===== src/rtl/rv_pkg.sv =====
// rv_pkg: shared constants and types for the register-file write-port block.
// Holds register-file geometry, instruction field positions and the
// starvation-FSM state encoding. No ports.
package rv_pkg;

   localparam int XLEN       = 32;
   localparam int REG_ADDR_W = 5;
   localparam int NUM_REGS   = 32;

   localparam int RS1_LSB = 15;
   localparam int RS2_LSB = 20;
   localparam int RD_LSB  = 7;

   typedef enum logic [1:0] {
      ST_IDLE  = 2'd0,
      ST_WAIT  = 2'd1,
      ST_DRAIN = 2'd2
   } starve_state_t;

   function automatic logic [REG_ADDR_W-1:0] reg_field(input logic [XLEN-1:0] inst,
                                                       input int lsb);
      return inst[lsb +: REG_ADDR_W];
   endfunction

endpackage


===== src/rtl/rf_scoreboard.sv =====
// rf_scoreboard: per-register busy bits for outstanding long-latency writes.
// Ports:
//   clk, rst            clock, synchronous active-high reset
//   i_set_en/i_set_idx  mark a register busy (index 0 ignored)
//   i_clr_en/i_clr_idx  release a register
//   i_rd_a_idx/o_rd_a_busy, i_rd_b_idx/o_rd_b_busy  hazard lookups (x0 never busy)
//   o_busy_vec          full busy vector
module rf_scoreboard
   import rv_pkg::*;
(
   input  logic                  clk,
   input  logic                  rst,
   input  logic                  i_set_en,
   input  logic [REG_ADDR_W-1:0] i_set_idx,
   input  logic                  i_clr_en,
   input  logic [REG_ADDR_W-1:0] i_clr_idx,
   input  logic [REG_ADDR_W-1:0] i_rd_a_idx,
   input  logic [REG_ADDR_W-1:0] i_rd_b_idx,
   output logic                  o_rd_a_busy,
   output logic                  o_rd_b_busy,
   output logic [NUM_REGS-1:0]   o_busy_vec
);

   logic [NUM_REGS-1:0] r_busy;

   // A set and a clear never target the same register: an issue to a busy rd
   // stalls, so the set is ordered last only as a tie-break.
   always_ff @(posedge clk) begin
      if (rst) begin
         r_busy <= '0;
      end else begin
         if (i_clr_en) r_busy[i_clr_idx] <= 1'b0;
         if (i_set_en && (i_set_idx != '0)) r_busy[i_set_idx] <= 1'b1;
      end
   end

   assign o_rd_a_busy = (i_rd_a_idx != '0) & r_busy[i_rd_a_idx];
   assign o_rd_b_busy = (i_rd_b_idx != '0) & r_busy[i_rd_b_idx];
   assign o_busy_vec  = r_busy;

endmodule


===== src/rtl/rf_wport_sched.sv =====
// rf_wport_sched: owns the register-file write port. Arbitrates between the
// pipeline writeback and the long-latency unit (pipeline wins), tracks busy
// registers of outstanding long ops and stalls issue in X on hazards, a full
// long-op budget, or while draining a starved long-unit result.
// Ports:
//   clk, rst                         clock, synchronous active-high reset
//   iss_valid/iss_inst/iss_long      instruction in X; iss_stall holds it
//   wb_valid/wb_rd/wb_data           pipeline writeback
//   lu_valid/lu_rd/lu_data/lu_ready  long-unit result handshake
//   rf_wen/rf_rd/rf_wdata            registered register-file write
// Optional (macro RF_WPORT_PERF_EN): perf_stall_cnt, perf_drain_cnt.
//
// state    | meaning
// ST_IDLE  | no long result waiting on the port
// ST_WAIT  | long result denied, counting consecutive denials
// ST_DRAIN | starvation limit hit, issue forced to stall until accepted
module rf_wport_sched
   import rv_pkg::*;
#(
   parameter int MAX_OUTSTANDING = 4,
   parameter int STARVE_LIMIT    = 8
)(
   input  logic                  clk,
   input  logic                  rst,
   input  logic                  iss_valid,
   input  logic [XLEN-1:0]       iss_inst,
   input  logic                  iss_long,
   output logic                  iss_stall,
   input  logic                  wb_valid,
   input  logic [REG_ADDR_W-1:0] wb_rd,
   input  logic [XLEN-1:0]       wb_data,
   input  logic                  lu_valid,
   input  logic [REG_ADDR_W-1:0] lu_rd,
   input  logic [XLEN-1:0]       lu_data,
   output logic                  lu_ready,
   output logic                  rf_wen,
   output logic [REG_ADDR_W-1:0] rf_rd,
   output logic [XLEN-1:0]       rf_wdata
`ifdef RF_WPORT_PERF_EN
   ,
   output logic [31:0]           perf_stall_cnt,
   output logic [15:0]           perf_drain_cnt
`endif
);

   localparam int OUT_W = 4;

   logic [REG_ADDR_W-1:0] w_rs1, w_rs2, w_rd;
   logic                  w_wb_win, w_lu_hs, w_long_issue;
   logic                  w_rs1_busy, w_rs2_busy, w_hazard, w_full;
   logic [NUM_REGS-1:0]   w_busy_vec;
   logic [7:0]            w_cnt_inc;
   logic                  w_enter_drain;

   logic                  r_rf_wen, r_rf_from_lu;
   logic [REG_ADDR_W-1:0] r_rf_rd;
   logic [XLEN-1:0]       r_rf_wdata;
   logic [OUT_W-1:0]      r_outstanding;
   starve_state_t         r_state;
   logic [7:0]            r_starve_cnt;
   logic                  r_force_drain;

   assign w_rs1 = reg_field(iss_inst, RS1_LSB);
   assign w_rs2 = reg_field(iss_inst, RS2_LSB);
   assign w_rd  = reg_field(iss_inst, RD_LSB);

   assign w_wb_win = wb_valid & (wb_rd != '0);
   assign lu_ready = lu_valid & ~w_wb_win;
   assign w_lu_hs  = lu_ready;

   assign w_hazard  = w_rs1_busy | w_rs2_busy | ((w_rd != '0) & w_busy_vec[w_rd]);
   assign w_full    = iss_long & (r_outstanding == OUT_W'(MAX_OUTSTANDING));
   assign iss_stall = iss_valid & (w_hazard | w_full | r_force_drain);
   assign w_long_issue = iss_valid & iss_long & ~iss_stall;

   // Only long-unit writes release busy bits; the clear lands one cycle after
   // the port write so a dependent sees the value from the register file.
   rf_scoreboard u_scoreboard (
      .clk         (clk),
      .rst         (rst),
      .i_set_en    (w_long_issue),
      .i_set_idx   (w_rd),
      .i_clr_en    (r_rf_wen & r_rf_from_lu),
      .i_clr_idx   (r_rf_rd),
      .i_rd_a_idx  (w_rs1),
      .i_rd_b_idx  (w_rs2),
      .o_rd_a_busy (w_rs1_busy),
      .o_rd_b_busy (w_rs2_busy),
      .o_busy_vec  (w_busy_vec)
   );

   always_ff @(posedge clk) begin
      if (rst) begin
         r_rf_wen     <= 1'b0;
         r_rf_from_lu <= 1'b0;
         r_rf_rd      <= '0;
         r_rf_wdata   <= '0;
      end else if (w_wb_win) begin
         r_rf_wen     <= 1'b1;
         r_rf_from_lu <= 1'b0;
         r_rf_rd      <= wb_rd;
         r_rf_wdata   <= wb_data;
      end else if (lu_ready && (lu_rd != '0)) begin
         r_rf_wen     <= 1'b1;
         r_rf_from_lu <= 1'b1;
         r_rf_rd      <= lu_rd;
         r_rf_wdata   <= lu_data;
      end else begin
         r_rf_wen     <= 1'b0;
         r_rf_from_lu <= 1'b0;
      end
   end

   assign rf_wen   = r_rf_wen;
   assign rf_rd    = r_rf_rd;
   assign rf_wdata = r_rf_wdata;

   // Saturating guards keep the counter from wrapping on a misbehaving unit.
   always_ff @(posedge clk) begin
      if (rst) begin
         r_outstanding <= '0;
      end else begin
         case ({w_long_issue, w_lu_hs})
            2'b10:   if (r_outstanding != '1) r_outstanding <= r_outstanding + 1'b1;
            2'b01:   if (r_outstanding != '0) r_outstanding <= r_outstanding - 1'b1;
            default: r_outstanding <= r_outstanding;
         endcase
      end
   end

   // The count includes the current denial; in IDLE the count is zero, so
   // the first denial counts as one and a limit of 1 drains immediately.
   assign w_cnt_inc     = r_starve_cnt + 8'd1;
   assign w_enter_drain = (r_state != ST_DRAIN) & lu_valid & ~lu_ready
                          & (w_cnt_inc >= 8'(STARVE_LIMIT));

   always_ff @(posedge clk) begin
      if (rst) begin
         r_state       <= ST_IDLE;
         r_starve_cnt  <= '0;
         r_force_drain <= 1'b0;
      end else begin
         case (r_state)
            ST_IDLE, ST_WAIT: begin
               if (!lu_valid || lu_ready) begin
                  r_state      <= ST_IDLE;
                  r_starve_cnt <= '0;
               end else if (w_enter_drain) begin
                  r_state       <= ST_DRAIN;
                  r_starve_cnt  <= w_cnt_inc;
                  r_force_drain <= 1'b1;
               end else begin
                  r_state      <= ST_WAIT;
                  r_starve_cnt <= w_cnt_inc;
               end
            end
            ST_DRAIN: begin
               if (lu_ready) begin
                  r_state       <= ST_IDLE;
                  r_starve_cnt  <= '0;
                  r_force_drain <= 1'b0;
               end
            end
            default: begin
               r_state       <= ST_IDLE;
               r_starve_cnt  <= '0;
               r_force_drain <= 1'b0;
            end
         endcase
      end
   end

`ifdef RF_WPORT_PERF_EN
   logic [31:0] r_perf_stall;
   logic [15:0] r_perf_drain;

   always_ff @(posedge clk) begin
      if (rst) begin
         r_perf_stall <= '0;
         r_perf_drain <= '0;
      end else begin
         if (iss_stall && (r_perf_stall != '1)) r_perf_stall <= r_perf_stall + 32'd1;
         if (w_enter_drain && (r_perf_drain != '1)) r_perf_drain <= r_perf_drain + 16'd1;
      end
   end

   assign perf_stall_cnt = r_perf_stall;
   assign perf_drain_cnt = r_perf_drain;
`endif

endmodule


===== config.mk =====
export PLATFORM = asap7
export DESIGN_NAME = rf_wport_sched
export DESIGN_NICKNAME = d
export VERILOG_FILES = /design/src/rtl/rv_pkg.sv /design/src/rtl/rf_scoreboard.sv /design/src/rtl/rf_wport_sched.sv
export SDC_FILE = /design/constraint.sdc
export NUM_CORES = 1
export LEC_CHECK = 0
export ABC_CLOCK_PERIOD_IN_PS = 1120
export BUFFER_PORTS_ARGS = -buffer_cell BUFx2_ASAP7_75t_R
export CORE_MARGIN = 1.5
export CORE_UTILIZATION = 55
export CORNER = TC
export DETAILED_ROUTE_END_ITERATION = 7
export PLACE_DENSITY = 0.86
export SLEW_MARGIN = 10
export SYNTH_ARGS = -nofsm -noshare
export SYNTH_HDL_FRONTEND = slang
export SYNTH_SLANG_ARGS = --single-unit
export TNS_END_PERCENT = 50

===== constraint.sdc =====
# times in ps, capacitances in fF
create_clock -name clk -period 1120 [get_ports clk]
set_input_delay 224 -clock clk [delete_from_list [all_inputs] [get_ports clk]]
set_output_delay 224 -clock clk [all_outputs]
set_load 0.5 [all_outputs]

After elaboration in Yosys (flattened, before gate mapping)

Index checks and enable logic that the tools add are counted.

Flip-flop bits (word level): 86
Output and inout port bits: 40
Logic and storage cells: 106

Add/sub/neg operators: 3
$lt $le $gt $ge: 7
Equality and inequality tests: 12
Multiplexer cells: 33
Bitwise operators: 23
Reductions and logical operators: 19

Operators with widths:

| cell                                                 | number |
|---|---|
| two-way mux 32 bit                                   | 5 |
| bitwise AND 32 bit                                   | 1 |
| NOT 32 bit                                           | 1 |
| OR 32 bit                                            | 1 |
| nonzero test 5 bit                                   | 5 |
| < comparator 5 x 6 -> 1 bit (second input constant)  | 4 |
| two-way mux 8 bit                                    | 2 |
| one-hot mux 8 bit (2 select lines)                   | 1 |
| binary-select mux 1 bit (select 5 bit)               | 3 |
| bitwise AND 1 bit                                    | 13 |
| != test 2 bit (second input constant)                | 6 |
| demux 1 bit (select 5 bit)                           | 2 |
| >= comparator 5 x 1 -> 1 bit (second input constant) | 2 |
| two-way mux 1 bit                                    | 10 |
| two-way mux 5 bit                                    | 2 |
| adder 8 x 1 -> 8 bit (second input constant)         | 1 |
| >= comparator 8 x 4 -> 1 bit (second input constant) | 1 |
| two-way mux 4 bit                                    | 2 |
| one-hot mux 4 bit (2 select lines)                   | 1 |
| two-way mux 2 bit                                    | 3 |
| AND reduction 3 bit                                  | 2 |
| adder 4 x 1 -> 4 bit (second input constant)         | 1 |
| equality test 2 x 1 -> 1 bit (second input constant) | 2 |
| equality test 2 bit (second input constant)          | 2 |
| 14 further kinds                                     | 24 |

Logic depth before layout (Yosys ltp)

Gate-level depths: netlist (run 1).

Word-level depth: 13
Gate-level depth with buffers: 14

Hierarchy

A second synthesis (run 1) with hierarchy kept.

Cell total of the unflattened synthesis: 740
Area total of the unflattened synthesis: 84.229 sq um

Modules (own cells, without submodules):

| module         | times used | cells an instance | area each (sq um) | seq. area each (sq um) |
|---|---|---|---|---|
| rf_wport_sched | 1          | 417               | 49.747            | 15.746 |
| rf_scoreboard  | 1          | 323               | 34.482            | 9.331 |

Least setup slack after synthesis (run 1)

OpenSTA, ideal clock, no wires.

Kind: input to output
Start: in iss_inst[11]
End: out iss_stall
Arrival: 460.5 ps
Required time: 896.0 ps
Setup slack: 435.5 ps
Stages: 8
Cells stage by stage: BUFx6f -> AND4x1 -> OA211x2 -> AO21x1 -> OR5x1 -> OA21x2 -> OR4x2 -> AND2x2

Longest elaborated chain between the ends: 7
Elaborated cells on any way between the ends: 8
Classes of those cells: mux (2); bitwise (5); reduce/logical (1)

RTL lines:

| what                                    | line                 | text |
|---|---|---|
| start: declaration                      | rf_wport_sched.sv:26 | `input logic [XLEN-1:0] iss_inst,` |
| binary-select mux 1 bit (select 5 bit)  | rf_wport_sched.sv:71 | `assign w_hazard = w_rs1_busy \| w_rs2_busy \| ((w_rd != '0) & w_busy_vec[w_rd]);` |
| two-way mux 1 bit (not written as such) | rf_wport_sched.sv:71 |  |
| bitwise AND 1 bit (*)                   | rf_wport_sched.sv:71 |  |
| OR 1 bit (*)                            | rf_wport_sched.sv:71 |  |
| OR 1 bit (*) (2 in a row)               | rf_wport_sched.sv:73 | `assign iss_stall = iss_valid & (w_hazard \| w_full \| r_force_drain);` |
| bitwise AND 1 bit (*)                   | rf_wport_sched.sv:73 |  |
| end: declaration                        | rf_wport_sched.sv:28 | `output logic iss_stall,` |

Mark *: on every way between the ends. The rest lies on a longest branch, timed or not. The select of a mux whose other input is x is not followed.

Worst setup path in the final report (run 1)

Start: in iss_inst[7]
End: out iss_stall

The elaborated chain is that of the path after synthesis.

==> results of run 1 <==
where the power goes:
part	switching (W)	internal, W	leakage [nW]
registers	0.00000261	0.0000955	19.2
logic	0.0000246	0.0000240	56.0
clock network	0.0000332	0.0000261	2.27
total	0.0000604	0.000146	77.4
per-layer routing:
layer  global-route usage (%)  part of all wire, %  vias up
M1                          -                    -     2729
M2                       21.1                   32     3787
M3                       20.9                   48      607
M4                       3.19                   11      133
M5                       6.26                  8.7        0
M6                          0                    0        0
M7                          0                    0        -
worst reg2reg max path, stage by stage (launching register included):
cell	delay, ps
DFFHQNx1_ASAP7_75t_R	71
NAND2x1_ASAP7_75t_R	13
OA211x2_ASAP7_75t_R	41
AO21x1_ASAP7_75t_R	25
OR5x1_ASAP7_75t_R	44
OA21x2_ASAP7_75t_R	27
OR4x2_ASAP7_75t_R	57
NOR2x1_ASAP7_75t_R	24
NOR2x1_ASAP7_75t_R	18
FAx1_ASAP7_75t_R	35
OA211x2_ASAP7_75t_R	36
OR3x1_ASAP7_75t_R	18
AND3x1_ASAP7_75t_R	23
stage by stage:
step                      total power (W)  hold slack (ps)  util (%)
final                            0.000206             52.8      62.1
after global routing             0.000211             55.4      62.1
after CTS                        0.000206             52.9      62.1
after detailed placement         0.000150             53.4      60.9
after global placement           0.000149             52.1      60.9
after floorplan                  0.000139             51.2         -
how the worst max path moves through the flow:
stage                 startpoint   endpoint  slack [ps]  cells past startpoint
global route         iss_inst[7]  iss_stall         308                      9
global placement     iss_inst[7]  iss_stall         324                      9
detailed placement   iss_inst[7]  iss_stall         324                      9
CTS                  iss_inst[7]  iss_stall         324                      9
finish               iss_inst[7]  iss_stall         317                      9
floorplan           iss_inst[11]  iss_stall         435                      8
layout make-up:
| cell class | count | area share, % |
|---|---|---|
| Multi-Input combinational cell | 475 | 53.1 |
| Timing Repair Buffer | 138 | 10.9 |
| Clock buffer | 11 | 1.55 |
| Sequential cell | 86 | 27.1 |
| Tap cell | 90 | 2.84 |
| Inverter | 85 | 4.10 |
| Clock inverter | 4 | 0.379 |
synth_stat cells, types with 7 or more instances:
cell type	n
AND2x2_ASAP7_75t_R	17
AND3x1_ASAP7_75t_R	54
AND4x1_ASAP7_75t_R	11
AO21x1_ASAP7_75t_R	59
AO221x1_ASAP7_75t_R	33
AOI21x1_ASAP7_75t_R	41
BUFx2_ASAP7_75t_R	40
BUFx3_ASAP7_75t_R	7
BUFx6f_ASAP7_75t_R	7
DFFHQNx1_ASAP7_75t_R	86
INVx1_ASAP7_75t_R	82
NAND2x1_ASAP7_75t_R	47
NOR2x1_ASAP7_75t_R	18
OA211x2_ASAP7_75t_R	65
OA21x2_ASAP7_75t_R	22
OR3x1_ASAP7_75t_R	48
OR4x1_ASAP7_75t_R	19
state kept, by name, summed over array words and instances, names as in the netlist:
signal	flops
r_force_drain	1
r_starve_cnt	8
u_scoreboard.o_busy_vec	32
rf_wdata	32
r_outstanding	4
rf_rd	5
rf_wen	1
r_state	2
r_rf_from_lu	1
cells by family (layout without fill, tap and decap cells):
group / count (synthesis) / after routing
AOI/OAI and AO/OA: 237 / 237
xor gates and xnor gates: 1 / 1
adders and majority gates: 1 / 1
buffers and inverters: 143 / 238
DFF: 86 / 86
and+or+nand+nor: 236 / 236
==> impl_metrics.prom, run 1 <==
# TYPE chip_impl_metric gauge
chip_impl_metric{name="grt_max_degree",unit=""} 44
chip_impl_info{name="timing.hold.worst_endpoint",value="r_starve_cnt[2]"} 1
chip_impl_info{name="cts_root_buf",value="BUFx4_ASAP7_75t_R"} 1
chip_impl_info{name="sort_of_element_at_the_end_of_the_critical_path",value="output pin"} 1
chip_impl_metric{name="final_layout_size_suffix_gt1_share",unit="%"} 34.2
chip_impl_metric{name="min_path_cells",unit=""} 1
chip_impl_metric{name="dieWidth",unit="um"} 15.3
chip_impl_metric{name="setup_viol",unit=""} 0
chip_impl_info{name="worst_path_dominant_cell_family",value="simple AND/OR/NAND/NOR gates"} 1
chip_impl_metric{name="cts.hold.buffers_added",unit=""} 0
chip_impl_metric{name="layout_min_cycle_time",unit="ps"} 803
chip_impl_info{name="r2r-end",value="r_outstanding[2]"} 1
chip_impl_metric{name="drt-initial-drc-count",unit=""} 311
chip_impl_metric{name="placement_rows",unit=""} 45
chip_impl_metric{name="yosysUniqueCellTypes",unit=""} 36
chip_impl_metric{name="synthSimpleGateAreaFrac",unit="%"} 26.2
chip_impl_metric{name="synth_async_sr_flop_share",unit="%"} 0
chip_impl_metric{name="cts-buffers-inserted",unit=""} 9
chip_impl_info{name="r2r_start",value="u_scoreboard.o_busy_vec[31]"} 1
chip_impl_metric{name="nets",unit=""} 908
chip_impl_metric{name="max_transition_margin",unit="%"} 15.2
chip_impl_metric{name="synth_area_per_cell",unit="um2"} 0.118
chip_impl_metric{name="first_global_vias",unit=""} 6786
chip_impl_metric{name="synth_fa_ha_area_share",unit="%"} 0.246
chip_impl_metric{name="mappedNetlistArea",unit="um2"} 83.1
chip_impl_info{name="hold_start",value="r_starve_cnt[2]"} 1
chip_impl_metric{name="clock_tree.buffer_depth",unit=""} 2
chip_impl_info{name="synth_flop_cell",value="DFFHQNx1_ASAP7_75t_R"} 1
chip_impl_metric{name="cp.required",unit="ps"} 896
chip_impl_info{name="yosysTopAreaCell",value="DFFHQNx1_ASAP7_75t_R"} 1
chip_impl_metric{name="finalClockSkew",unit="ps"} 4.91
chip_impl_info{name="crit_path_start_kind",value="input pin"} 1
chip_impl_metric{name="critical_path.n_buffers_inverters",unit=""} 3
chip_impl_metric{name="sequential_cell_area",unit="um2"} 25.1
chip_impl_metric{name="hold_viol",unit=""} 0
chip_impl_metric{name="synth-seq-cells",unit=""} 86
chip_impl_info{name="main_combinational_cell_family_by_area_after_synthesis",value="compound AO/OA/AOI/OAI gates"} 1
chip_impl_metric{name="dpl_worst_slack",unit="ps"} 324
chip_impl_metric{name="n_fill_cell",unit=""} 773
chip_impl_metric{name="routed_wirelength",unit="mm"} 2.05
chip_impl_metric{name="fin_crit_sh",unit="%"} 71.7
chip_impl_metric{name="detail_route.wirelength.m2",unit="um"} 652
chip_impl_metric{name="m3RoutedLength",unit="um"} 991
chip_impl_info{name="slowest_stage",value="INVx2_ASAP7_75t_R"} 1
chip_impl_info{name="cell_breakdown_of_the_critical_path",value="BUFx2 > INVx2 > AND3x1 > OA211x2 > OR5x1 > OA21x2 > OR4x2 > AND2x2 > BUFx2"} 1
chip_impl_metric{name="route.vias.total",unit=""} 7256
chip_impl_metric{name="floorplan.initialDensity",unit="%"} 55.8
chip_impl_metric{name="grt_use_total",unit="%"} 10.5
chip_impl_metric{name="cts.repair.resized",unit=""} 0
chip_impl_info{name="synthTopCellsByArea",value="DFFHQNx1_ASAP7_75t_R 30%, OA211x2_ASAP7_75t_R 9.1%, AO21x1_ASAP7_75t_R 6.2%, AO221x1_ASAP7_75t_R 5.8%, AOI21x1_ASAP7_75t_R 5.8%"} 1
chip_impl_metric{name="post_drt_wl_per_cell",unit="um"} 2.30
chip_impl_info{name="most_frequent_cells_in_the_layout",value="135 x BUFx2_ASAP7_75t_R, 86 x DFFHQNx1_ASAP7_75t_R, 82 x INVx1_ASAP7_75t_R, 65 x OA211x2_ASAP7_75t_R, 59 x AO21x1_ASAP7_75t_R"} 1
chip_impl_metric{name="multi_input_comb_area",unit="um2"} 49.0
chip_impl_info{name="layout.cells.most_common",value="BUFx2_ASAP7_75t_R"} 1
chip_impl_metric{name="postPlaceCellArea",unit="um2"} 90.7
chip_impl_metric{name="critical_path_arrival",unit="ps"} 579
chip_impl_metric{name="detail_route.vias_per_cell",unit=""} 8.16
chip_impl_metric{name="max-cap-violations",unit=""} 0
chip_impl_metric{name="worstSkewPairLatency",unit="ps"} 66
chip_impl_metric{name="syn2layout_area_growth",unit="%"} 11.3
chip_impl_metric{name="drc",unit=""} 0
chip_impl_metric{name="floorplan.die_area",unit="um2"} 234
chip_impl_metric{name="synth.net_count",unit=""} 817
chip_impl_metric{name="coreArea",unit="um2"} 149
chip_impl_metric{name="setup_total_negative_slack",unit="ps"} 0
chip_impl_metric{name="synth_seq_area_share",unit="%"} 30.2
chip_impl_metric{name="place.detailed.instances",unit=""} 874
chip_impl_info{name="run_status",value="finished, final reports clean"} 1
chip_impl_metric{name="worst_setup_hold_path_clk_slew",unit="ps"} 27
chip_impl_metric{name="worst_pin_slew",unit="ps"} 271
chip_impl_metric{name="top_level_ports",unit=""} 152
chip_impl_metric{name="grt_overflow_total",unit=""} 0
chip_impl_metric{name="synthesis.yosys.warnings",unit=""} 1
chip_impl_metric{name="antenna_viol_nets_final",unit=""} 0
chip_impl_metric{name="numPortBuffers",unit=""} 134
chip_impl_metric{name="antenna-diode-count",unit=""} 0
chip_impl_metric{name="grt_first_pass_wirelength",unit="mm"} 3.19
chip_impl_metric{name="pwr_density_cell",unit="mW/mm2"} 2230
chip_impl_metric{name="postCtsSetupRepairBufs",unit=""} 0
chip_impl_metric{name="critPathMaxFanout",unit=""} 25
chip_impl_metric{name="replace_congestion",unit=""} 0.557
chip_impl_metric{name="m4WireLength",unit="um"} 225
chip_impl_metric{name="post_synth_inst_count",unit=""} 704
chip_impl_metric{name="synth-xor-area-share",unit="%"} 0.193
chip_impl_metric{name="synth_compound_area_share",unit="%"} 32.4
chip_impl_metric{name="finalInstanceArea",unit="um2"} 92.4
chip_impl_metric{name="timing.critical_path.slowest_cell_delay",unit="ps"} 61
chip_impl_metric{name="yosys.area.top_type_share",unit="%"} 30.2
chip_impl_metric{name="layoutNonFillerInstCount",unit=""} 889
chip_impl_metric{name="final_worst_setup_slack",unit="ps"} 317
chip_impl_metric{name="tritoncts_num_sinks",unit=""} 86
chip_impl_metric{name="worstRegToRegCells",unit=""} 12
chip_impl_metric{name="cts_max_level",unit=""} 3
chip_impl_info{name="tritoncts",value="done"} 1
chip_impl_info{name="crit_top_cell",value="BUFx2_ASAP7_75t_R"} 1
chip_impl_metric{name="die_y",unit="um"} 15.3
chip_impl_info{name="hold_path.class",value="reg -> reg"} 1
chip_impl_metric{name="timing.final.max_slew_violations",unit=""} 0
chip_impl_info{name="grt_setup_unrepaired",value="no"} 1
chip_impl_metric{name="p_leak",unit="nW"} 77.4
chip_impl_metric{name="place.detailed.hpwl",unit="mm"} 1.52
chip_impl_info{name="setup.worst_path.class",value="in -> out"} 1
chip_impl_metric{name="peakVddDrop",unit="mV"} 0.981
chip_impl_metric{name="worst-r2r-setup-slack",unit="ps"} 674
chip_impl_metric{name="timing.fmax",unit="MHz"} 1250
chip_impl_metric{name="first_pass_iters",unit=""} 5
(Power assumes the default switching activity.)
==> inputs of run 2 (changes only) <==
--- a/config.mk
+++ b/config.mk
@@ -5,7 +5,7 @@
 export SDC_FILE = /design/constraint.sdc
 export NUM_CORES = 1
 export LEC_CHECK = 0
-export ABC_CLOCK_PERIOD_IN_PS = 1120
+export ABC_CLOCK_PERIOD_IN_PS = 820
 export BUFFER_PORTS_ARGS = -buffer_cell BUFx2_ASAP7_75t_R
 export CORE_MARGIN = 1.5
 export CORE_UTILIZATION = 55
==> constraint.sdc (replaced) <==
# times in ps, capacitances in fF
create_clock -name clk -period 820 [get_ports clk]
set_input_delay 164 -clock clk [delete_from_list [all_inputs] [get_ports clk]]
set_output_delay 164 -clock clk [all_outputs]
set_load 0.5 [all_outputs]
==> impl_metrics.prom, run 2 (synthesis gave the netlist of run 1 again) <==
# TYPE chip_impl_metric gauge
chip_impl_metric{name="multi_input_comb_area",unit="um2"} 49.0
chip_impl_metric{name="critical_path_arrival",unit="ps"} 521
chip_impl_metric{name="place.detailed.hpwl",unit="mm"} 1.54
chip_impl_metric{name="cts_max_level",unit=""} 3
chip_impl_metric{name="grt_max_degree",unit=""} 43
chip_impl_metric{name="worst-r2r-setup-slack",unit="ps"} 366
chip_impl_info{name="run_status",value="finished, final reports clean"} 1
chip_impl_metric{name="placement_rows",unit=""} 45
chip_impl_info{name="crit_path_start_kind",value="input pin"} 1
chip_impl_metric{name="antenna-diode-count",unit=""} 0
chip_impl_metric{name="nets",unit=""} 909
chip_impl_metric{name="cp.required",unit="ps"} 656
chip_impl_metric{name="top_level_ports",unit=""} 152
chip_impl_info{name="r2r-end",value="r_outstanding[2]"} 1
chip_impl_metric{name="coreArea",unit="um2"} 149
chip_impl_metric{name="numPortBuffers",unit=""} 134
chip_impl_metric{name="sequential_cell_area",unit="um2"} 25.1
chip_impl_metric{name="clock_tree.buffer_depth",unit=""} 2
chip_impl_metric{name="tritoncts_num_sinks",unit=""} 86
chip_impl_metric{name="die_y",unit="um"} 15.3
chip_impl_info{name="sort_of_element_at_the_end_of_the_critical_path",value="output pin"} 1
chip_impl_metric{name="peakVddDrop",unit="mV"} 1.27
chip_impl_info{name="layout.cells.most_common",value="BUFx2_ASAP7_75t_R"} 1
chip_impl_metric{name="fin_crit_sh",unit="%"} 83.5
chip_impl_metric{name="cts-buffers-inserted",unit=""} 9
chip_impl_metric{name="hold_ws",unit="ps"} 53.0
chip_impl_metric{name="worst_setup_hold_path_clk_slew",unit="ps"} 28
chip_impl_metric{name="floorplan.initialDensity",unit="%"} 55.8
chip_impl_metric{name="power.switching",unit="W"} 0.0000864
chip_impl_metric{name="dpl_worst_slack",unit="ps"} 143
chip_impl_metric{name="drc",unit=""} 0
chip_impl_metric{name="p_leak",unit="nW"} 77.9
chip_impl_metric{name="pwr_density_cell",unit="mW/mm2"} 3100
chip_impl_info{name="tritoncts",value="done"} 1
chip_impl_metric{name="clkPwrFrac",unit="%"} 30.4
chip_impl_info{name="setup.worst_path.class",value="in -> out"} 1
chip_impl_metric{name="critPathMaxFanout",unit=""} 25
chip_impl_info{name="r2r_start",value="u_scoreboard.o_busy_vec[31]"} 1
chip_impl_metric{name="syn2layout_area_growth",unit="%"} 11.9
chip_impl_metric{name="layout_min_cycle_time",unit="ps"} 685
chip_impl_metric{name="p_seq_share",unit="%"} 46.5
chip_impl_metric{name="routed_wirelength",unit="mm"} 2.06
chip_impl_metric{name="grt_overflow_total",unit=""} 0
chip_impl_metric{name="final_layout_size_suffix_gt1_share",unit="%"} 34.3
chip_impl_info{name="most_frequent_cells_in_the_layout",value="134 x BUFx2_ASAP7_75t_R, 86 x DFFHQNx1_ASAP7_75t_R, 82 x INVx1_ASAP7_75t_R, 65 x OA211x2_ASAP7_75t_R, 59 x AO21x1_ASAP7_75t_R"} 1
chip_impl_metric{name="post_drt_wl_per_cell",unit="um"} 2.32
chip_impl_metric{name="cts.hold.buffers_added",unit=""} 0
chip_impl_info{name="hold_path.class",value="reg -> reg"} 1
chip_impl_metric{name="first_global_vias",unit=""} 6677
chip_impl_info{name="busiest_layer",value="M2"} 1
chip_impl_metric{name="setup_total_negative_slack",unit="ps"} 0
chip_impl_info{name="timing.hold.worst_endpoint",value="r_starve_cnt[2]"} 1
chip_impl_metric{name="route.vias.total",unit=""} 7243
chip_impl_metric{name="power.internal",unit="W"} 0.000202
chip_impl_metric{name="replace_congestion",unit=""} 0.558
chip_impl_metric{name="n_fill_cell",unit=""} 765
chip_impl_metric{name="hold_viol",unit=""} 0
chip_impl_metric{name="pwr-share-comb",unit="%"} 23.1
chip_impl_metric{name="worst_pin_slew",unit="ps"} 269
chip_impl_metric{name="max_transition_margin",unit="%"} 15.8
chip_impl_metric{name="worstRegToRegCells",unit=""} 12
chip_impl_metric{name="grt_first_pass_wirelength",unit="mm"} 3.22
chip_impl_metric{name="cts.repair.resized",unit=""} 0
chip_impl_metric{name="min_path_cells",unit=""} 1
chip_impl_metric{name="global_route.usage.m2",unit="%"} 22.0
chip_impl_metric{name="worstSkewPairLatency",unit="ps"} 68
chip_impl_metric{name="postCtsSetupRepairBufs",unit=""} 0
chip_impl_metric{name="antenna_viol_nets_final",unit=""} 0
chip_impl_metric{name="timing.final.max_slew_violations",unit=""} 0
chip_impl_metric{name="first_pass_iters",unit=""} 5
chip_impl_metric{name="final_worst_setup_slack",unit="ps"} 135
chip_impl_metric{name="dieWidth",unit="um"} 15.3
chip_impl_info{name="grt_setup_unrepaired",value="no"} 1
chip_impl_metric{name="floorplan.die_area",unit="um2"} 234
chip_impl_metric{name="finalClockSkew",unit="ps"} 5.42
chip_impl_metric{name="grt.m3_usage",unit="%"} 20.6
chip_impl_metric{name="groute.layer.m4.usage",unit="%"} 2.91
chip_impl_info{name="hold_start",value="r_starve_cnt[2]"} 1
chip_impl_metric{name="switching_share",unit="%"} 30.0
chip_impl_metric{name="grt_use_total",unit="%"} 10.5
chip_impl_metric{name="timing.fmax",unit="MHz"} 1460
chip_impl_metric{name="detail_route.vias_per_cell",unit=""} 8.13
chip_impl_metric{name="setup_viol",unit=""} 0
chip_impl_info{name="cts_root_buf",value="BUFx4_ASAP7_75t_R"} 1
chip_impl_metric{name="drt-initial-drc-count",unit=""} 236
chip_impl_metric{name="max-cap-violations",unit=""} 0
## run 2: area by class of cell
class / count / share of cell area, %
clock buffer: 11 / 1.58
sequential: 86 / 27.0
inverter: 85 / 4.08
multi-input combinational: 475 / 52.7
clock inverter: 5 / 0.831
timing repair buffer: 139 / 11.0
tap: 90 / 2.82
## run 2: power by group through the flow
stage	logic [W]	clock network, W	registers, W
after global routing	0.0000692	0.0000914	0.000134
after floorplan	0.0000511	0	0.000139
after global placement	0.0000646	0	0.000139
final	0.0000664	0.0000876	0.000134
after detailed placement	0.0000658	0	0.000139
after CTS	0.0000661	0.0000878	0.000134
## run 2: stage by stage
stage	instance area, um2	cells	total power [W]	utilization [%]
finish	93.0	891	0.000288	62.4
detailed placement	90.7	875	0.000205	60.9
global route	93.0	891	0.000295	62.4
global placement	90.7	875	0.000204	60.9
floorplan	83.1	704	0.000190	-
CTS	93.0	891	0.000288	62.4
## run 2: worst max path at each step
stage / slack [ps] / cells after the start / start / endpoint
final: 135 / 9 / iss_inst[7] / iss_stall
after global placement: 145 / 9 / iss_inst[7] / iss_stall
after detailed placement: 143 / 9 / iss_inst[7] / iss_stall
after global routing: 127 / 9 / iss_inst[7] / iss_stall
after CTS: 143 / 9 / iss_inst[7] / iss_stall
after floorplan: 255 / 8 / iss_inst[11] / iss_stall
## run 2: critical path: stages
cell and delay [ps]:
BUFx2_ASAP7_75t_R 52, INVx2_ASAP7_75t_R 63, AND4x1_ASAP7_75t_R 31, AO22x1_ASAP7_75t_R 27, OR5x1_ASAP7_75t_R 46, OA21x2_ASAP7_75t_R 27
OR4x2_ASAP7_75t_R 58, AND2x2_ASAP7_75t_R 27, BUFx2_ASAP7_75t_R 18
## run 2: per-layer routing
layer / up-vias / wire length, um
M7: - / 1
M6: 2 / 0
M5: 2 / 172
M4: 130 / 288
M3: 731 / 998
M2: 3646 / 602
M1: 2732 / -
==> inputs of run 3 (changes only) <==
--- a/config.mk
+++ b/config.mk
@@ -5,13 +5,14 @@
 export SDC_FILE = /design/constraint.sdc
 export NUM_CORES = 1
 export LEC_CHECK = 0
-export ABC_CLOCK_PERIOD_IN_PS = 820
+export ABC_AREA = 1
+export ABC_CLOCK_PERIOD_IN_PS = 700
 export BUFFER_PORTS_ARGS = -buffer_cell BUFx2_ASAP7_75t_R
 export CORE_MARGIN = 1.5
 export CORE_UTILIZATION = 55
 export CORNER = TC
 export DETAILED_ROUTE_END_ITERATION = 7
-export PLACE_DENSITY = 0.86
+export PLACE_DENSITY = 0.85
 export SLEW_MARGIN = 10
 export SYNTH_ARGS = -nofsm -noshare
 export SYNTH_HDL_FRONTEND = slang
==> constraint.sdc (replaced) <==
# times in ps, capacitances in fF
create_clock -name clk -period 700 [get_ports clk]
set_input_delay 140 -clock clk [delete_from_list [all_inputs] [get_ports clk]]
set_output_delay 140 -clock clk [all_outputs]
set_load 0.5 [all_outputs]
==> impl_metrics.prom, run 3 <==
# TYPE chip_impl_metric gauge
chip_impl_info{name="run_status",value="finished, final reports clean"} 1
chip_impl_info{name="tritoncts",value="done"} 1
chip_impl_metric{name="dieWidth",unit="um"} 16.2
chip_impl_metric{name="cp.required",unit="ps"} 560
chip_impl_metric{name="replace_congestion",unit=""} 0.582
chip_impl_metric{name="placement_rows",unit=""} 48
chip_impl_metric{name="critPathMaxFanout",unit=""} 28
chip_impl_metric{name="first_global_vias",unit=""} 6877
chip_impl_metric{name="pwr_density_cell",unit="mW/mm2"} 3580
chip_impl_metric{name="fin_crit_sh",unit="%"} 82.5
chip_impl_metric{name="postCtsSetupRepairBufs",unit=""} 0
chip_impl_info{name="main_combinational_cell_family_by_area_after_synthesis",value="compound AO/OA/AOI/OAI gates"} 1
chip_impl_metric{name="synthSimpleGateAreaFrac",unit="%"} 29.0
chip_impl_metric{name="post_synth_inst_count",unit=""} 846
chip_impl_metric{name="coreArea",unit="um2"} 170
chip_impl_metric{name="synth_area_per_cell",unit="um2"} 0.113
chip_impl_metric{name="synth_async_sr_flop_share",unit="%"} 0
chip_impl_metric{name="yosys.area.top_type_share",unit="%"} 26.3
chip_impl_metric{name="max-cap-violations",unit=""} 0
chip_impl_info{name="synth.most_common_cell",value="AOI21x1_ASAP7_75t_R"} 1
chip_impl_info{name="synthTopCellsByArea",value="DFFHQNx1_ASAP7_75t_R 26%, AOI21x1_ASAP7_75t_R 15%, NAND2x1_ASAP7_75t_R 8.6%, NOR2x1_ASAP7_75t_R 8.6%, OAI21x1_ASAP7_75t_R 6.7%"} 1
chip_impl_metric{name="cts.repair.resized",unit=""} 0
chip_impl_metric{name="timing.final.max_slew_violations",unit=""} 0
chip_impl_metric{name="detail_route.vias_per_cell",unit=""} 7.14
chip_impl_info{name="layout.cells.most_common",value="BUFx2_ASAP7_75t_R"} 1
chip_impl_metric{name="n_fill_cell",unit=""} 880
chip_impl_metric{name="cts.hold.buffers_added",unit=""} 0
chip_impl_metric{name="timing.fmax",unit="MHz"} 1730
chip_impl_metric{name="clock_tree.buffer_depth",unit=""} 2
chip_impl_metric{name="power.switching",unit="W"} 0.000109
chip_impl_metric{name="mappedNetlistArea",unit="um2"} 95.3
chip_impl_metric{name="die_y",unit="um"} 16.2
chip_impl_metric{name="clkPwrFrac",unit="%"} 35.8
chip_impl_metric{name="postPlaceCellArea",unit="um2"} 103
chip_impl_metric{name="drc",unit=""} 0
chip_impl_metric{name="final_layout_size_suffix_gt1_share",unit="%"} 24.7
chip_impl_metric{name="route.vias.total",unit=""} 7479
chip_impl_metric{name="synthesis.yosys.warnings",unit=""} 1
chip_impl_info{name="setup.worst_path.class",value="in -> out"} 1
chip_impl_metric{name="grt_overflow_total",unit=""} 0
chip_impl_metric{name="grt_first_pass_wirelength",unit="mm"} 3.28
chip_impl_metric{name="max_transition_margin",unit="%"} 18.3
chip_impl_metric{name="hold_viol",unit=""} 0
chip_impl_metric{name="worst_setup_hold_path_clk_slew",unit="ps"} 29
chip_impl_metric{name="layoutNonFillerInstCount",unit=""} 1048
chip_impl_metric{name="finalClockSkew",unit="ps"} 5.67
chip_impl_metric{name="nets",unit=""} 1060
chip_impl_metric{name="finalInstanceArea",unit="um2"} 106
chip_impl_metric{name="grt_max_degree",unit=""} 63
chip_impl_metric{name="p_seq_share",unit="%"} 41.2
chip_impl_metric{name="top_level_ports",unit=""} 152
chip_impl_metric{name="p_leak",unit="nW"} 88.8
chip_impl_metric{name="hold_ws",unit="ps"} 58.4
chip_impl_metric{name="synth-xor-area-share",unit="%"} 1.01
chip_impl_metric{name="critical_path_arrival",unit="ps"} 437
chip_impl_metric{name="synth-seq-cells",unit=""} 86
chip_impl_info{name="most_frequent_cells_in_the_layout",value="134 x BUFx2_ASAP7_75t_R, 124 x AOI21x1_ASAP7_75t_R, 119 x INVx1_ASAP7_75t_R, 94 x NOR2x1_ASAP7_75t_R, 94 x NAND2x1_ASAP7_75t_R"} 1
chip_impl_info{name="cts_root_buf",value="BUFx4_ASAP7_75t_R"} 1
chip_impl_metric{name="synth.net_count",unit=""} 959
chip_impl_metric{name="floorplan.initialDensity",unit="%"} 56.0
chip_impl_metric{name="power.internal",unit="W"} 0.000270
chip_impl_metric{name="antenna-diode-count",unit=""} 0
chip_impl_metric{name="place.detailed.hpwl",unit="mm"} 1.59
chip_impl_metric{name="drt-initial-drc-count",unit=""} 204
chip_impl_info{name="crit_path_start_kind",value="input pin"} 1
chip_impl_metric{name="cts_max_level",unit=""} 3
chip_impl_metric{name="setup_viol",unit=""} 0
chip_impl_metric{name="cts-buffers-inserted",unit=""} 9
chip_impl_metric{name="numPortBuffers",unit=""} 134
chip_impl_info{name="yosysTopAreaCell",value="DFFHQNx1_ASAP7_75t_R"} 1
chip_impl_metric{name="first_pass_iters",unit=""} 4
chip_impl_metric{name="switching_share",unit="%"} 28.7
chip_impl_info{name="hold_path.class",value="reg -> reg"} 1
chip_impl_metric{name="worstSkewPairLatency",unit="ps"} 67
chip_impl_info{name="grt_setup_unrepaired",value="no"} 1
chip_impl_metric{name="layout.core_utilization",unit="%"} 62.3
chip_impl_metric{name="routed_wirelength",unit="mm"} 2.04
chip_impl_metric{name="peakVddDrop",unit="mV"} 1.35
chip_impl_metric{name="synth_compound_area_share",unit="%"} 32.1
chip_impl_metric{name="place.detailed.instances",unit=""} 1032
chip_impl_metric{name="floorplan.die_area",unit="um2"} 261
chip_impl_metric{name="synth_fa_ha_area_share",unit="%"} 0.214
chip_impl_metric{name="layout_min_cycle_time",unit="ps"} 577
chip_impl_metric{name="syn2layout_area_growth",unit="%"} 11.3
chip_impl_metric{name="yosysUniqueCellTypes",unit=""} 35
chip_impl_metric{name="post_drt_wl_per_cell",unit="um"} 1.94
chip_impl_metric{name="tritoncts_num_sinks",unit=""} 86
chip_impl_metric{name="antenna_viol_nets_final",unit=""} 0
chip_impl_info{name="synth_flop_cell",value="DFFHQNx1_ASAP7_75t_R"} 1
chip_impl_info{name="sort_of_element_at_the_end_of_the_critical_path",value="output pin"} 1
chip_impl_info{name="most_common_library_cells_after_synthesis",value="124 x AOI21x1_ASAP7_75t_R, 120 x INVx1_ASAP7_75t_R, 94 x NAND2x1_ASAP7_75t_R, 94 x NOR2x1_ASAP7_75t_R, 86 x DFFHQNx1_ASAP7_75t_R"} 1
chip_impl_metric{name="setup_total_negative_slack",unit="ps"} 0
chip_impl_metric{name="pwr-share-comb",unit="%"} 23.1
chip_impl_metric{name="worst_pin_slew",unit="ps"} 261
chip_impl_metric{name="grt_use_total",unit="%"} 9.37
chip_impl_metric{name="synth_seq_area_share",unit="%"} 26.3
[run 3: kinds of logic (layout without fill, tap and decap cells)]
group,Yosys count,after routing
flops,86,86
simple gates,309,309
buf+inv,173,279
compound gates,271,271
fa+ha+maj,1,1
xor+xnor,6,6
[run 3: metal layers]
| metal | vias to the layer above | global-route usage, % | routed length, um |
|---|---|---|---|
| M6 | 0 | 0 | 0 |
| M2 | 3906 | 21.0 | 746 |
| M7 | - | 0 | 0 |
| M5 | 0 | 2.36 | 61 |
| M1 | 2995 | - | - |
| M4 | 75 | 5.97 | 322 |
| M3 | 503 | 16.8 | 907 |
[run 3: critical path, cell delays in order]
cell	delay, ps
BUFx2_ASAP7_75t_R	78
INVx8_ASAP7_75t_R	40
NOR2x1_ASAP7_75t_R	20
OAI21x1_ASAP7_75t_R	13
AOI21x1_ASAP7_75t_R	17
NOR2x1_ASAP7_75t_R	18
NAND2x1_ASAP7_75t_R	16
NOR2x1_ASAP7_75t_R	15
OAI21x1_ASAP7_75t_R	24
OA21x2_ASAP7_75t_R	28
BUFx2_ASAP7_75t_R	17
[run 3: per-stage QoR]
step,setup slack (ps),power (W)
after floorplan,231,0.000231
after CTS,125,0.000380
after global placement,129,0.000248
after global routing,112,0.000389
final,123,0.000379
after detailed placement,125,0.000249
[run 3: power groups by stage]
stage | Clock (W) | Sequential [W] | Combinational [W]
2_1_floorplan | 0 | 0.000162 | 0.0000693
3_3_place_gp | 0 | 0.000162 | 0.0000863
3_5_place_dp | 0 | 0.000162 | 0.0000871
4_1_cts | 0.000136 | 0.000156 | 0.0000874
5_1_grt | 0.000141 | 0.000156 | 0.0000920
6_report | 0.000136 | 0.000156 | 0.0000874
[run 3: cell type report]
class	count	area (um2)	share of cell area [%]
clock buffers	13	2.67	2.52
clock inverters	3	0.248	0.234
inverters	125	5.77	5.45
multi-input cells	587	59.3	56.0
flip-flops and latches	86	25.1	23.7
well taps	96	2.80	2.64
repair buffers	138	10.1	9.54
[run 3: final timing paths]
kind	start	to	slack (ps)	depth (start not counted)
worst min register to register	r_outstanding[0]	r_outstanding[0]	58	1
worst min-delay path	r_outstanding[0]	r_outstanding[0]	58	1
worst max register to register	u_scoreboard.o_busy_vec[23]	r_outstanding[2]	301	16
worst max-delay path	iss_inst[7]	iss_stall	123	11
